**src/rtl/hs_reg_pipeline.sv**
```systemverilog
// Elastic valid/ready register pipeline: DEPTH stages of DATA_WIDTH bits, with flush and occupancy.
// Latency is DEPTH cycles. Empty stages collapse toward the output, so a stall never costs capacity.
// Backpressure: when the pipeline is full, dout_rd passes straight through to din_rd, so a simultaneous read loses no cycle.
module hs_reg_pipeline #(
  parameter int                    DATA_WIDTH = 8,
  parameter int                    DEPTH      = 2,
  parameter logic [DATA_WIDTH-1:0] INIT_VAL   = '0
) (
  input  logic                         clk,
  input  logic                         rst_n,
  input  logic [DATA_WIDTH-1:0]        din_data,
  input  logic                         din_vld,
  output logic                         din_rd,
  output logic [DATA_WIDTH-1:0]        dout_data,
  output logic                         dout_vld,
  input  logic                         dout_rd,
  input  logic                         flush,
  output logic [$clog2(DEPTH+1)-1:0]   occupancy
);

  localparam int OCC_W = $clog2(DEPTH+1);

  logic [DEPTH-1:0]      vld;
  logic [DEPTH-1:0]      vld_nxt;
  logic [DEPTH-1:0]      rd;
  logic [DEPTH-1:0]      mv;
  logic [DATA_WIDTH-1:0] data [DEPTH];
  logic [OCC_W-1:0]      occ_nxt;

  // A stage is ready when any stage downstream of it is empty or the consumer is taking a word;
  // the running OR avoids a self-referencing vector.
  always_comb begin
    logic r;
    r  = dout_rd;
    rd = '0;
    for (int i = DEPTH-1; i >= 0; i--) begin
      rd[i] = r;
      r     = r | !vld[i];
    end
  end

  assign mv     = ~vld | rd;
  assign din_rd = mv[0] & !flush;

  always_comb begin
    vld_nxt = vld;
    if (mv[0]) vld_nxt[0] = din_vld;
    for (int i = 1; i < DEPTH; i++) begin
      if (mv[i]) vld_nxt[i] = vld[i-1];
    end
    if (flush) vld_nxt = '0;
  end

  always_comb begin
    occ_nxt = '0;
    for (int i = 0; i < DEPTH; i++) occ_nxt = occ_nxt + OCC_W'(vld_nxt[i]);
  end

  always_ff @(posedge clk) begin
    if (!rst_n) begin
      vld       <= '0;
      occupancy <= '0;
      for (int i = 0; i < DEPTH; i++) data[i] <= INIT_VAL;
    end else begin
      vld       <= vld_nxt;
      occupancy <= occ_nxt;
      // Data moves only with a valid word; flush leaves the data registers untouched.
      if (!flush) begin
        if (mv[0] && din_vld) data[0] <= din_data;
        for (int i = 1; i < DEPTH; i++) begin
          if (mv[i] && vld[i-1]) data[i] <= data[i-1];
        end
      end
    end
  end

  assign dout_data = data[DEPTH-1];
  assign dout_vld  = vld[DEPTH-1];

endmodule
```
**config.mk**
```make
export PLATFORM = ihp-sg13g2
export DESIGN_NAME = hs_reg_pipeline
export DESIGN_NICKNAME = d
export VERILOG_FILES = /design/src/rtl/hs_reg_pipeline.sv
export SDC_FILE = /design/constraint.sdc
export NUM_CORES = 1
export LEC_CHECK = 0
export ABC_AREA = 1
export CAP_MARGIN = 20
export CELL_PAD_IN_SITES_DETAIL_PLACEMENT = 0
export CELL_PAD_IN_SITES_GLOBAL_PLACEMENT = 1
export CORE_AREA = 18 18 93 96
export CTS_CLUSTER_DIAMETER = 150
export DETAILED_ROUTE_END_ITERATION = 8
export DIE_AREA = 0 0 111 114
export DONT_BUFFER_PORTS = 1
export PLACE_DENSITY_LB_ADDON = 0.08
export REMOVE_ABC_BUFFERS = 1
export SYNTH_ARGS = -nofsm -noshare
export SYNTH_HDL_FRONTEND = slang
export SYNTH_SLANG_ARGS = --single-unit
```
**constraint.sdc**
```tcl
create_clock -name clk -period 2.1 [get_ports clk]
set_input_delay 0.21 -clock clk [delete_from_list [all_inputs] [get_ports clk]]
set_output_delay 0.21 -clock clk [all_outputs]
set_load 0.01 [all_outputs]
```
Word-level counts from Yosys, hierarchy flattened:

Memory sizes are Yosys's and may differ from the RTL's.
Cells that the tools add are included.

* bitwise logic cells: 6
* mux-type cells: 14
* reduce and logical (&&, ||, !) cells: 4
* add/subtract/negate cells: 1

Operators by type and width (number)
* $mux W8: 2
* $mux W1: 11
* $or A1 B1 Y1: 3
* $add A1 B1 Y2: 1
* $logic_and A1 B1 Y1: 2
* $logic_not A1 Y1: 2
* $mux W2: 1
* $not A2 Y2: 1
* $or A2 B2 Y2: 1
* $and A1 B1 Y1: 1

* output and inout bits: 12
* bits in registers: 4
* memory bits (writable): 16
* memories kept: 1

Memory list
* data: depth 2, width 8, read ports 2, clocked after memory_dff 0, write ports 2, line 27 `logic [DATA_WIDTH-1:0] data [DEPTH];`

Logic depth before layout (Yosys ltp):

* word-level depth: 9
* depth in mapped cells: 8

Least setup slack after synthesis:

OpenSTA, ideal clock, no wires.

* path kind: input port to flip-flop
* start point: input dout_rd
* end point: memory data[0][3]
* setup slack: 1302 ps
* library setup time: 120 ps
* arrival: 678 ps
* cell stages on the path: 7
* required time: 1980 ps
* path through: inv_4 nand3_1 nand2_2 nand2_2 buf_8 nand3_1 nand2_1

RTL lines
* from (decl): line 16 `input logic dout_rd,`
* to (decl): line 27

==> impl_metrics.json <==
{
  "dpl_cell_area_mm2": 0.00176,
  "antenna_found_initial": 0,
  "post-dp-hpwl_um": 2290,
  "whs_path_depth": 2,
  "dr_wl_metal3_um": 1410,
  "rsz0062_at_grt": "false",
  "drcViolationCount": 0,
  "hold_class": "primary input to flip-flop",
  "worstMarginPinSlew_ps": 159,
  "rrSetupSlack_ps": 1130,
  "finalNetCount": 137,
  "worstPathRequired_ps": 2170,
  "cts_max_path_buffers": 2,
  "syn-cell-area_mm2": 0.00168,
  "r2r_start": "vld[1]$_SDFF_PN0_",
  "grt_pass1_vias": 691,
  "critPathMaxFanout": 8,
  "die_y_um": 114,
  "synthCells": 103,
  "areaGrowthSynthToFinish_pct": 9.42,
  "status": "finished, final reports clean",
  "ys_types": 17,
  "grt-ovfl-total": 0,
  "place_congestion": 0.477,
  "wirelength_metal2_um": 1360,
  "fin_crit_ps": 973,
  "final_cell_mix": "nand2_1, dfrbpq_1, tiehi, nand3_1",
  "dr.pass1.iters": 3,
  "yosysTopAreaCellShare_pct": 58.4,
  "dieWidth_um": 111,
  "wl_per_cell_um": 22.7,
  "p_leak_uw": 0.240,
  "cts_made_buffers": 5,
  "metal3_usage_pct": 6.28,
  "min_from": "rst_n",
  "cts_resized": 0,
  "vias": 608,
  "routed_via_density": 4.98,
  "busiest_layer": "Metal2",
  "finalCritPeriodShare_pct": 46.3,
  "hold_end": "vld[0]$_SDFF_PN0_",
  "relSlewSlack_pct": 93.7,
  "first_iter_violations": 34,
  "timing.hold.ws_ps": 105,
  "grt_max_degree": 9,
  "synth_top_cell_by_area": "dfrbpq_1",
  "p_per_area_mw_per_mm2": 400,
  "synth_area_leaders": "dfrbpq_1, nand2_1, nand3_1",
  "grt_pass1_wl_um": 4330,
  "rows": 20,
  "hold_violations": 0,
  "grt_use_total_pct": 3.46,
  "post-cts-setup-buffers": 0,
  "start_util_pct": 29.8,
  "cts_root_buf": "buf_4",
  "yosys_warnings": 1,
  "wl_um": 2770,
  "reg2reg_depth": 7,
  "drtAntennaViolNets": 0,
  "portBuffers": 0,
  "ir_drop_v": 0.00118,
  "r2r-end": "data[0][1]$_SDFFCE_PN0P_",
  "wl_metal4_um": 0,
  "hold_buffers": 0,
  "core_area_mm2": 0.00562,
  "cts_tree": "built",
  "ys_seq_elements": 20,
  "n_antenna_cell": 0,
  "fmax_mhz": 1030,
  "drive_above_1_share_pct": 13.9,
  "clk_pin_slew_ps": 50,
  "setup_viol": 0,
  "die_area_mm2": 0.0127,
  "slew_violations": 0,
  "metal2_usage_pct": 7.72,
  "path_class": "flip-flop to flip-flop",
  "clk_latency_ps": 190,
  "syn_area_per_cell_um2": 16.3,
  "fin_skew_ps": 7.93,
  "nWellTaps": 0,
  "arrival_ps": 1040,
  "end_kind": "flip-flop",
  "critPathLaunchType": "flip-flop",
  "final_common_cell": "nand2_1",
  "grt_use_metal4_pct": 0,
  "max_cap_viol_count": 0,
  "drv_fanout": 0,
  "fin_tns_setup_ps": 0,
  "boundaryPins": 25,
  "htreeDepth": 2,
  "ys_seq_area_share_pct": 58.4,
  "fin_area_mm2": 0.00183,
  "clkSinkCount": 20
}
synthesized netlist by cell type (all sizes together):
library cell / number
a21oi: 1
and2: 1
buf: 9
dfrbpq: 20
inv: 6
nand2: 39
nand2b: 2
nand3: 18
nor2: 4
nor2b: 1
nor3: 1
tiehi: 1
worst max-delay path by stage:
stage / to / slack, ps / startpoint
after floorplan: data[0][0]$_SDFFCE_PN0P_ / 1330 / dout_rd
after global placement: data[0][12]$_SDFFCE_PN0P_ / 1120 / vld[1]$_SDFF_PN0_
after detailed placement: data[0][1]$_SDFFCE_PN0P_ / 1130 / vld[1]$_SDFF_PN0_
after CTS: data[0][1]$_SDFFCE_PN0P_ / 1100 / vld[1]$_SDFF_PN0_
after global routing: data[0][8]$_SDFFCE_PN0P_ / 1020 / vld[1]$_SDFF_PN0_
final: data[0][1]$_SDFFCE_PN0P_ / 1130 / vld[1]$_SDFF_PN0_
state kept, by name (all words and copies together) (netlist names):
| name | flops |
|---|---|
| occupancy | 2 |
| vld | 2 |
| data | 16 |
worst max-delay path, cell delays in order, from the launching register on:
cell      delay, ps
dfrbpq_1        220
nand3_1         160
nand2_2          80
nand2_2          60
buf_1           150
inv_4            70
nand2_1          60
nand2_1          40
report_power, final:
group          switching, uW  total, uW  internal [uW]
Combinational           19.7       28.3           8.65
Sequential              4.80        533            529
Clock                   85.0        173           87.5
logic make-up (layout without fill, tap and decap cells):
family / after synthesis / in the layout / share of synthesized area (%)
buffers and inverters: 15 / 15 / 8.01
AND/OR/NAND/NOR: 66 / 66 / 32.6
other: 1 / 20 / 0.433
AO/OA/AOI/OAI: 1 / 1 / 0.541
flip-flops: 20 / 20 / 58.4
routing by layer:
| layer | up-vias | part of all wire [%] |
|---|---|---|
| Metal5 | - | 0 |
| Metal4 | 0 | 0 |
| Metal2 | 252 | 49 |
| Metal3 | 0 | 51 |
| Metal1 | 356 | - |
final cells by class:
cell class | instances | area (um^2)
Clock buffer | 5 | 72.6
Fill cell | 378 | 3790
Inverter | 6 | 52.6
Multi-Input combinational cell | 67 | 555
Sequential cell | 20 | 980
Tie cell | 20 | 145
Timing Repair Buffer | 4 | 29.0
through the flow:
| step | worst slack [ps] | utilization, % | total power (uW) | cells |
|---|---|---|---|---|
| 2_1_floorplan | 1330 | - | 560 | 113 |
| 3_3_place_gp | 1120 | 31.3 | 568 | 117 |
| 3_5_place_dp | 1130 | 31.3 | 568 | 117 |
| 4_1_cts | 1100 | 32.6 | 741 | 122 |
| 5_1_grt | 1020 | 32.6 | 765 | 122 |
| 6_report | 1130 | 32.6 | 735 | 122 |
(Power assumes the default switching activity.)
